==> src/rtl/counter_pkg.sv <==
// Shared definitions for the toggle-mask counter: controller state encoding and default width.
package counter_pkg;

  typedef enum logic [1:0] {
    ST_IDLE = 2'd0,
    ST_RUN  = 2'd1,
    ST_DONE = 2'd2
  } state_t;

  localparam int CNT_W_DEF = 8;

endpackage

==> src/rtl/t_ff_bank.sv <==
// N-wide bank of T flip-flops; each bit inverts when its T input is high.
module t_ff_bank #(
  parameter int N = 8
) (
  input  logic         clk,
  input  logic         reset,
  input  logic [N-1:0] T,
  output logic [N-1:0] Q
);

  always_ff @(posedge clk or posedge reset) begin
    if (reset) begin
      Q <= '0;
    end else begin
      Q <= Q ^ T;
    end
  end

endmodule

==> src/rtl/toggle_counter_ctrl.sv <==
// Modulo up/down counter controller: derives a toggle mask for the T flip-flop bank each cycle
// and sequences IDLE/RUN/DONE with clear > stop > start command priority.
module toggle_counter_ctrl
  import counter_pkg::*;
#(
  parameter int N = CNT_W_DEF
) (
  input  logic         clk,
  input  logic         reset,
  input  logic         start,
  input  logic         stop,
  input  logic         clear,
  input  logic         up,
  input  logic         one_shot,
  input  logic [N-1:0] limit,
  output logic [N-1:0] count,
  output logic         tc,
  output logic         busy,
  output logic         done
);

  state_t       r_state;
  state_t       w_state_nxt;
  logic         r_tc;
  logic         w_tc_nxt;
  logic [N-1:0] w_next;
  logic         w_wrap;
  logic [N-1:0] w_toggle;

  t_ff_bank #(.N(N)) u_bank (
    .clk   (clk),
    .reset (reset),
    .T     (w_toggle),
    .Q     (count)
  );

  // Candidate next count; a count above limit (limit lowered mid-run) snaps back into range.
  always_comb begin
    w_next = count;
    w_wrap = 1'b0;
    if (up) begin
      if (count >= limit) begin
        w_next = '0;
        w_wrap = 1'b1;
      end else begin
        w_next = count + N'(1);
      end
    end else begin
      if (count == '0) begin
        w_next = limit;
        w_wrap = 1'b1;
      end else if (count > limit) begin
        w_next = limit;
      end else begin
        w_next = count - N'(1);
      end
    end
  end

  always_comb begin
    w_state_nxt = r_state;
    w_tc_nxt    = 1'b0;
    w_toggle    = '0;
    if (clear) begin
      w_state_nxt = ST_IDLE;
      w_toggle    = count;
    end else begin
      case (r_state)
        ST_IDLE: begin
          if (!stop && start) w_state_nxt = ST_RUN;
        end
        ST_RUN: begin
          if (stop) begin
            w_state_nxt = ST_IDLE;
          end else begin
            w_toggle = count ^ w_next;
            w_tc_nxt = w_wrap;
            if (one_shot && w_wrap) w_state_nxt = ST_DONE;
          end
        end
        ST_DONE: begin
          if (!stop && start) w_state_nxt = ST_RUN;
        end
        default: w_state_nxt = ST_IDLE;
      endcase
    end
  end

  always_ff @(posedge clk or posedge reset) begin
    if (reset) begin
      r_state <= ST_IDLE;
      r_tc    <= 1'b0;
    end else begin
      r_state <= w_state_nxt;
      r_tc    <= w_tc_nxt;
    end
  end

  assign tc   = r_tc;
  assign busy = (r_state == ST_RUN);
  assign done = (r_state == ST_DONE);

endmodule

==> config.mk <==
export PLATFORM = asap7
export DESIGN_NAME = toggle_counter_ctrl
export DESIGN_NICKNAME = d
export VERILOG_FILES = /design/src/rtl/counter_pkg.sv /design/src/rtl/t_ff_bank.sv /design/src/rtl/toggle_counter_ctrl.sv
export SDC_FILE = /design/constraint.sdc
export NUM_CORES = 1
export LEC_CHECK = 0
export BUFFER_PORTS_ARGS = -buffer_cell BUFx2_ASAP7_75t_R
export CORE_ASPECT_RATIO = 1.2
export CORE_MARGIN = 1.2
export CORE_UTILIZATION = 40
export CORNER = TC
export CTS_BUF_LIST = BUFx4_ASAP7_75t_R
export DETAILED_ROUTE_END_ITERATION = 7
export HOLD_SLACK_MARGIN = 6.0
export PLACE_DENSITY = 0.7
export SLEW_MARGIN = 15
export SYNTH_ARGS = -nofsm -noshare
export SYNTH_HDL_FRONTEND = slang
export SYNTH_SLANG_ARGS = --single-unit
==> constraint.sdc <==
# times in ps, capacitances in fF
create_clock -name clk -period 330 [get_ports clk]
set_clock_uncertainty 10 [all_clocks]
set_input_delay 16.5 -clock clk [delete_from_list [all_inputs] [get_ports clk]]
set_output_delay 16.5 -clock clk [all_outputs]
set_load 2 [all_outputs]
* Word-level counts from Yosys, hierarchy flattened
Index checks and enable logic that the tools add are counted.
W data, S select, Z words.
** Storage, ports and cells
- Register bits :: 11
- Logic and storage cells :: 38
- Input port bits :: 15
- Output and inout bits :: 11
** Operators by class
- Reduce and logical (&&, ||, !) cells :: 7
- $lt $le $gt $ge :: 2
- Equality and inequality tests :: 4
- Mux-type cells :: 18
- Bitwise operators :: 2
- Add/subtract/negate cells :: 2
** Operator list (count)
- $mux W8 :: 7
- $xor A8 B8 Y8 :: 2
- $add A8 B1 Y8 const B :: 1
- $ge A8 B8 Y1 :: 1
- $gt A8 B8 Y1 :: 1
- $logic_not A8 Y1 :: 1
- $mux W2 :: 4
- $sub A8 B1 Y8 const B :: 1
- $mux W1 :: 6
- $ne A4 B3 Y1 const B :: 1
- $pmux W2 S2 :: 1
- $ne A3 B1 Y1 const B :: 1
- $eq A2 B1 Y1 const B :: 1
- $eq A2 B2 Y1 const B :: 1
- $logic_and A1 B1 Y1 :: 2
- $logic_not A2 Y1 :: 1
- $reduce_and A2 Y1 :: 1
- $reduce_or A2 Y1 :: 1
- $logic_not A1 Y1 :: 1

* Longest topological paths before layout
Gate-level depths: netlist of the first run.
- Depth after elaboration :: 9
- Depth in mapped cells :: 8
- Depth with buffers taken out :: 6

* By module
A second synthesis of the first run with hierarchy kept.
** Unflattened totals
- Cell total of the unflattened synthesis :: 202
- Area total of the unflattened synthesis :: 24.042 um^2
** By module, submodules not included
- toggle_counter_ctrl :: sequential area each 1.137 um^2, times used 1, cells an instance 176, area an instance 19.173 um^2
- t_ff_bank :: sequential area each 3.033 um^2, times used 1, cells an instance 26, area an instance 4.870 um^2

* Worst setup path after synthesis of the first run
OpenSTA, ideal clock, no wires.
- Path type :: reg2reg
- From :: reg u_bank.Q[0]
- To :: reg u_bank.Q[0]
- Setup time :: 8.7 ps
- Buffers on the path :: 1
- Cell stages (with the launch flop) :: 8
- Arrival time :: 296.7 ps
- Required time :: 311.3 ps
- Path slack :: 14.6 ps
- Period minus slack after synthesis :: 315.4 ps
- Cells stage by stage :: DFFASRHQNx1 > BUFx6f > OA211x2 > OR4x1 > AO21x2 > OA211x2 > AO221x1 > AO221x1
** On the way
- Word-level cells in the longest chain between the ends :: 9
- Elaborated cells on any way between the ends :: 14
- Classes of those cells :: add/sub: 2; order compare: 2; mux: 7; bitwise: 2; reduce/logical: 1
** Ends and longest elaborated chain
- from (decl) :: line t_ff_bank.sv:8 : output logic [N-1:0] Q
- from (signal assigned) :: line t_ff_bank.sv:15 : Q <= Q ^ T;
- $sub A8 B1 Y8 / $gt A8 B8 Y1 (equally long branches) :: line toggle_counter_ctrl.sv:55, toggle_counter_ctrl.sv:52
- $mux W8 :: line toggle_counter_ctrl.sv:52 : end else if (count > limit) begin
- $mux W8 :: line toggle_counter_ctrl.sv:49 : if (count == '0) begin
- $mux W8 :: line toggle_counter_ctrl.sv:41 : if (up) begin
- $xor A8 B8 Y8 :: line toggle_counter_ctrl.sv:76 : w_toggle = count ^ w_next;
- $mux W8 :: line toggle_counter_ctrl.sv:73 : if (stop) begin
- $mux W8 :: line toggle_counter_ctrl.sv:68 : case (r_state)
- $mux W8 :: line toggle_counter_ctrl.sv:64 : if (clear) begin
- $xor A8 B8 Y8 * :: line t_ff_bank.sv:15
Every way passes the cells marked *; elsewhere a longest branch is shown, timed or not.
A chain may end at the register's enable or synchronous reset.

* Worst setup path in the final report of the first run
Same ends and word-level chain as after synthesis.

==> impl_metrics.json, run 1 <==
{
  "status": "complete, no violations",
  "avgRoutedWirePerCell_um": 1.71,
  "cpPeakStageDelay_ps": 77,
  "rsz0062_at_grt": "false",
  "slew_viol_final": 0,
  "ys_ff_latch": 11,
  "required_ps": 365,
  "setup_viol": 0,
  "r2r-end": "u_bank.Q[0]",
  "hold_class": "input port to register",
  "drc": 0,
  "io_buffers": 25,
  "start_util_pct": 42.1,
  "worst_pin_slew_ps": 104,
  "numCtsBuffers": 3,
  "cts_sinks": 11,
  "io_pins": 26,
  "grt_max_degree": 13,
  "insertion_delay_ps": 49,
  "core-area_um2": 45.3,
  "r2r_slack_ps": 10,
  "avgViaCountPerCell": 6.27,
  "crit_arrival_ps": 355,
  "globalplace.congestion": 0.497,
  "synth_flop_cell": "DFFASRHQNx1",
  "synth_seq_area_share_pct": 21.9,
  "period_share_pct": 96.9,
  "critical_path_class": "register to register",
  "yosys.area.top_type": "DFFASRHQNx1",
  "drive_gt1_share_pct": 49.8,
  "die_w_um": 8.70,
  "dp_slack_ps": 0.0157,
  "path_max_fanout": 5,
  "dr.first_iter.drc_count": 20,
  "fin_crit_ps": 320,
  "syn_to_final_growth_pct": 26.5,
  "yosys_warnings": 1,
  "grtUsagem2_pct": 13.6,
  "netlist_instances": 154,
  "h-tree-depth": 1,
  "postRouteAntennaNets": 0,
  "cts_root_buf": "BUFx4",
  "crit-reg2reg-launch": "u_bank.Q[0]",
  "tns_ps": 0,
  "p_leak_nw": 20.2,
  "slowest_stage": "DFFASRHQNx1",
  "synthArstFlopShare_pct": 100,
  "synth_top_area_share_pct": 21.9,
  "routed_wl_um": 446,
  "first_global_vias": 1600,
  "grtUsagem3_pct": 14.3,
  "final_cell_mix": "BUFx2 (36), INVx1 (18), BUFx3 (14), XNOR2x2 (13)",
  "setup_slack_ps": 10.3,
  "synth.avg_cell_area_um2": 0.124,
  "fp.dieH_um": 9.96,
  "fin_util_pct": 53.3,
  "power.density_nw_per_um2": 5890,
  "grt_pass1_wl_um": 735,
  "worst_setup_path_end_kind": "register",
  "vias": 1637,
  "maxSlewHeadroom_pct": 67.4,
  "worstPathCellList": "OA211x2 -> OR4x1 -> AO21x2 -> OA211x2 -> AO221x1 -> AO221x1",
  "clockBufferDepth": 2,
  "grt_util_m4_pct": 1.12,
  "drt-pass1-iter-count": 3,
  "startpoint": "u_bank.Q[0]",
  "placementRows": 27,
  "yosys-top-cells-area": "DFFASRHQNx1 (22%), XNOR2x2 (11%), OA21x2 (6.4%)",
  "clock.fmax_mhz": 3130,
  "die-area_um2": 86.7,
  "worstSetupEndpoint": "u_bank.Q[0]",
  "hold_viol": 0,
  "synth_cell_types": 38,
  "layout_commonest_cell": "BUFx2",
  "final_nets": 223,
  "path_clk_slew_ps": 18,
  "n_antenna_cell": 0,
  "start_kind": "register",
  "synthesis.area_um2": 19.1,
  "groute.usage.overall_pct": 6.50,
  "busiest_layer": "M3",
  "tritoncts": "done",
  "overflow": 0,
  "ir_worst_vdd_mv": 1.25,
  "hpwl_um": 352,
  "drv_cap": 0,
  "r2r_cells": 6
}
power breakdown:
part / internal [mW] / switching [mW] / total (mW) / leakage, nW
clock network: 0.0217 / 0.0151 / 0.0368 / 0.477
registers: 0.0262 / 0.00285 / 0.0291 / 1.60
logic: 0.0399 / 0.0363 / 0.0762 / 18.1
through the flow:
step	power, mW	instances	instance area [µm²]	hold slack [ps]
finish	0.142	261	24.1	6.67
global route	0.147	261	24.1	8.01
CTS	0.140	259	23.9	6.22
detailed placement	0.102	243	22.6	33.7
global placement	0.101	243	22.6	33.0
floorplan	0.0917	164	19.5	8.10
area by class of cell:
type	instances	area, µm²
clock buffers	4	0.408
repair buffers	50	3.85
well taps	54	1.57
multi-input cells	113	12.8
flip-flops and latches	11	4.17
tie cells	11	0.481
fillers	246	21.2
inverters	18	0.787
cells in the mapped netlist, drive strengths merged, types with 2 or more instances:
cell,instances
AND2,6
AO221,2
AO22,6
BUF,11
AOI21,3
OAI21,2
OR4,3
OA21,12
AND3,5
AND4,6
NAND2,5
OR2,2
AO32,3
XNOR2,14
OA22,4
DFFASRHQN,11
NOR2,8
AO21,13
INV,18
OR3,7
OA211,4
timing repair:
action	4_1_cts	5_1_grt
hold buffers	11	0
endpoints found under the setup margin	1	5
endpoints found under the hold margin	17	0
setup buffers	1	2
resized for setup	0	1
critical path, delay by kind of cell, from the launching register on:
| family | cells | cell delay, ps |
|---|---|---|
| compound gates | 5 | 184 |
| flops | 1 | 77 |
| simple gates | 1 | 44 |
cells by family after synthesis:
family	synth area share, %
adder cells (fa/ha/maj)	0.689
AND/OR/NAND/NOR	22.5
AO/OA/AOI/OAI	31.4
flip-flops	21.9
XOR/XNOR	12.7
other	0.230
buffers and inverters	10.6
worst min path at each step:
stage | from | to | slack [ps] | cells past startpoint
2_1_floorplan | reset | r_state[0] | 8 | 1
3_3_place_gp | reset | tc | 33 | 2
3_5_place_dp | reset | tc | 34 | 2
4_1_cts | limit[7] | u_bank.Q[7] | 6 | 3
5_1_grt | limit[7] | u_bank.Q[7] | 8 | 3
6_report | limit[7] | u_bank.Q[7] | 7 | 3
metal layers:
layer,wire (µm),up-vias
M5,15,0
M4,31,10
M6,0,0
M2,162,890
M1,-,642
M7,0,-
M3,237,95
registers in the layout, indices dropped and copies added, names as in the netlist:
register,flops
r_state,2
u_bank.Q,8
tc,1
(Power assumes the default switching activity.)
==> run 2: changes to the inputs <==
Clock period 330 ps to 360 ps, I/O delays scaled along.
==> impl_metrics.json, run 2 (synthesis gave the netlist of run 1 again) <==
{
  "status": "complete, no violations",
  "start_util_pct": 42.1,
  "routed_wl_um": 433,
  "globalplace.congestion": 0.500,
  "path_clk_slew_ps": 17,
  "first_global_vias": 1474,
  "worst_setup_path_end_kind": "register",
  "overflow": 0,
  "power.density_nw_per_um2": 5390,
  "setup_viol": 0,
  "largest_reg_flops": 8,
  "hold_class": "input port to register",
  "fillCellCount": 280,
  "m4WireLength_um": 35,
  "grt_max_degree": 14,
  "dp_slack_ps": 31.6,
  "final_cell_mix": "BUFx2 (37), INVx1 (18), XNOR2x2 (13), OA21x2 (12), AO21x1 (12)",
  "ir_worst_vdd_mv": 1.56,
  "critical_path_class": "register to register",
  "clock.fmax_mhz": 2860,
  "multi_input_area_um2": 12.8,
  "largest-register": "u_bank.Q",
  "grt_pass1_wl_um": 691,
  "dpl_cell_area_um2": 22.4,
  "groute.usage.overall_pct": 6.12,
  "insertion_delay_ps": 48,
  "cts_setup_buffers": 0,
  "avgRoutedWirePerCell_um": 1.69,
  "slew_viol_final": 0,
  "hold_viol": 0,
  "syn_to_final_growth_pct": 24.1,
  "cts_resized": 0,
  "io_pins": 26,
  "crit_arrival_ps": 386,
  "die_w_um": 8.70,
  "clockBufferDepth": 2,
  "start_kind": "register",
  "n_antenna_cell": 0,
  "placementRows": 27,
  "numCtsBuffers": 3,
  "required_ps": 396,
  "fin_util_pct": 52.2,
  "period_share_pct": 97.2,
  "rsz0062_at_grt": "false",
  "maxSlewHeadroom_pct": 67.6,
  "fin_crit_ps": 350,
  "drc": 0,
  "wl_m2_um": 154,
  "final_nets": 218,
  "dr.first_iter.drc_count": 50,
  "top_layer": "M5",
  "setup_slack_ps": 9.95,
  "worst_pin_slew_ps": 104,
  "drv_cap": 0,
  "drive_gt1_share_pct": 48.0,
  "drt-pass1-iter-count": 4,
  "core-area_um2": 45.3,
  "cts_root_buf": "BUFx4",
  "cts_sinks": 11,
  "wl_m3_um": 228,
  "power_mw": 0.127,
  "vias": 1637,
  "avgViaCountPerCell": 6.39,
  "tns_ps": 0,
  "h-tree-depth": 1,
  "hpwl_um": 341,
  "layout_commonest_cell": "BUFx2",
  "postRouteAntennaNets": 0,
  "p_leak_nw": 19.3,
  "r2r_slack_ps": 10,
  "tritoncts": "done",
  "fin_area_um2": 23.6,
  "path_max_fanout": 8,
  "io_buffers": 25,
  "die-area_um2": 86.7,
  "register_area_um2": 4.17,
  "fp.dieH_um": 9.96
}
==> run 2: cell type report <==
type                            instances  share of cell area [%]
Timing Repair Buffer                   45                    14.4
Sequential cell                        11                    17.6
Inverter                               18                    3.33
Clock buffer                            4                    1.73
Tap cell                               54                    6.66
Tie cell                               11                    2.03
Multi-Input combinational cell        113                    54.3
==> run 2: worst paths after layout <==
path	start	endpoint	depth (start not counted)
max in group asynchronous	reset	u_bank.Q[4]	4
hold reg to reg	r_state[1]	r_state[1]	2
min in group asynchronous	reset	tc	4
hold / removal	limit[1]	u_bank.Q[1]	3
setup reg to reg	u_bank.Q[0]	u_bank.Q[6]	7
setup / recovery	u_bank.Q[0]	u_bank.Q[6]	7
==> run 2: what timing repair did <==
item,CTS,global route
endpoints found under the hold margin,16,0
endpoints found under the setup margin,0,0
hold buffers,12,0
==> run 2: power by group <==
| group | internal (mW) | total (mW) | switching, mW |
|---|---|---|---|
| clock | 0.0199 | 0.0332 | 0.0134 |
| sequential | 0.0241 | 0.0272 | 0.00313 |
| combinational | 0.0349 | 0.0670 | 0.0321 |
| total | 0.0788 | 0.127 | 0.0487 |
==> run 2: critical path, stage by stage (launching register included) <==
cell and delay (ps):
DFFASRHQNx1 84, OA211x2 54, OR4x1 44, AO21x2 34
AND3x1 36, AO32x1 42, AO21x1 22, BUFx2 18
==> run 2: stage by stage <==
step           instances  hold slack, ps
3_3_place_gp         240            35.1
5_1_grt              256            8.18
3_5_place_dp         240            35.8
6_report             256            6.30
2_1_floorplan        164            9.60
4_1_cts              256            6.91
==> run 2: layer usage <==
metal,vias up,global-route usage (%)
M1,632,-
M2,898,12.9
M3,95,13.6
M4,12,0.935
M5,0,1.87
M6,0,0
M7,-,0
==> run 3: changes to the inputs <==
--- a/config.mk
+++ b/config.mk
@@ -16,2 +16,3 @@
 export PLACE_DENSITY = 0.7
+export REMOVE_ABC_BUFFERS = 1
 export SLEW_MARGIN = 15
--- a/constraint.sdc
+++ b/constraint.sdc
@@ -5,2 +5,2 @@
 set_output_delay 18 -clock clk [all_outputs]
-set_load 2 [all_outputs]
+set_load 1 [all_outputs]
==> impl_metrics.json, run 3 (synthesis gave the netlist of run 1 again) <==
{
  "overflow": 0,
  "largest_reg_flops": 8,
  "status": "complete, no violations",
  "power.density_nw_per_um2": 5340,
  "setup_slack_ps": 11.8,
  "ir_worst_vdd_mv": 1.20,
  "cts_sinks": 11,
  "fin_crit_ps": 348,
  "tritoncts": "done",
  "p_leak_nw": 19.5,
  "groute.usage.overall_pct": 6.23,
  "numCtsBuffers": 3,
  "start_kind": "register",
  "cpPeakStageDelay_ps": 86,
  "first_global_vias": 1547,
  "setup_viol": 0,
  "globalplace.congestion": 0.496,
  "drive_gt1_share_pct": 48.3,
  "grt_max_degree": 14,
  "postRouteAntennaNets": 0,
  "slew_viol_final": 0,
  "routed_wl_um": 432,
  "drv_cap": 0,
  "critical_path_class": "register to register",
  "period_share_pct": 96.7,
  "worst_pin_slew_ps": 103,
  "die-area_um2": 86.7,
  "hold_buffers": 12,
  "fin_area_um2": 23.7,
  "largest-register": "u_bank.Q",
  "dr.first_iter.drc_count": 19,
  "crit_arrival_ps": 385,
  "core-area_um2": 45.3,
  "rsz0062_at_grt": "false",
  "n_antenna_cell": 0,
  "h-tree-depth": 1,
  "drt-pass1-iter-count": 2,
  "clockBufferDepth": 2,
  "final_nets": 219,
  "cts_resized": 0,
  "cts_root_buf": "BUFx4",
  "insertion_delay_ps": 49,
  "top_layer": "M5",
  "path_clk_slew_ps": 18,
  "hpwl_um": 351,
  "wl_m3_um": 229,
  "vias": 1612,
  "worst_setup_path_end_kind": "register",
  "fp.dieH_um": 9.96,
  "io_pins": 26,
  "avgViaCountPerCell": 6.27,
  "slowest_stage": "DFFASRHQNx1",
  "wl_m2_um": 162,
  "dpl_cell_area_um2": 22.5,
  "layout_commonest_cell": "BUFx2",
  "clock.fmax_mhz": 2870,
  "placementRows": 27,
  "m4WireLength_um": 32,
  "syn_to_final_growth_pct": 24.6,
  "hold_viol": 0,
  "dp_slack_ps": 31.2,
  "maxSlewHeadroom_pct": 67.9,
  "required_ps": 397,
  "worstPathCellList": "AND2x2 -> OR5x1 -> OA21x2 -> AND3x1 -> AO32x1 -> AO21x1 -> BUFx2",
  "avgRoutedWirePerCell_um": 1.68,
  "path_max_fanout": 8,
  "start_util_pct": 42.1,
  "tns_ps": 0,
  "io_buffers": 25,
  "die_w_um": 8.70,
  "cts_setup_buffers": 0,
  "drc": 0,
  "hold_class": "input port to register",
  "final_cell_mix": "BUFx2 (37), INVx1 (18), XNOR2x2 (13), OA21x2 (12), AO21x1 (12)",
  "grt_pass1_wl_um": 711
}
## run 3: path summary, 6_finish.rpt
path | from | end | slack [ps] | cells after the start
max | u_bank.Q[1] | u_bank.Q[6] | 12 | 7
min in group asynchronous | reset | tc | 15 | 4
min | limit[1] | u_bank.Q[1] | 7 | 3
max in group asynchronous | reset | u_bank.Q[2] | 303 | 4
min reg2reg | r_state[1] | r_state[1] | 67 | 2
max reg2reg | u_bank.Q[1] | u_bank.Q[6] | 12 | 7
## run 3: cell type report
type,instances,area (µm²)
fillers,256,21.5
multi-input cells,113,12.8
flip-flops and latches,11,4.17
repair buffers,46,3.48
well taps,54,1.57
inverters,18,0.787
tie cells,11,0.481
clock buffers,4,0.408
## run 3: critical path, delay by kind of cell, from the launching register on
family                 cells  cell delay (ps)
AO/OA/AOI/OAI              3               98
flip-flops                 1               86
buffers and inverters      1               18
AND/OR/NAND/NOR            3              131
## run 3: metrics by stage
stage	total power, mW	hold WS, ps	utilization [%]	instances
finish	0.127	7.17	52.4	257
global route	0.131	8.81	52.4	257
CTS	0.127	7.39	52.4	257
detailed placement	0.0916	34.7	49.6	241
global placement	0.0907	33.2	49.6	241
floorplan	0.0770	9.60	-	153
## run 3: where the power goes
| part | leakage (nW) | internal, mW | switching (mW) |
|---|---|---|---|
| Sequential | 1.60 | 0.0241 | 0.00294 |
| Combinational | 17.4 | 0.0350 | 0.0314 |
| Clock | 0.477 | 0.0199 | 0.0134 |
## run 3: layer usage
layer / vias up / track usage (%)
M7: - / 0
M2: 872 / 13.0
M4: 14 / 1.64
M5: 0 / 1.08
M6: 0 / 0
M3: 92 / 14.0
M1: 634 / -
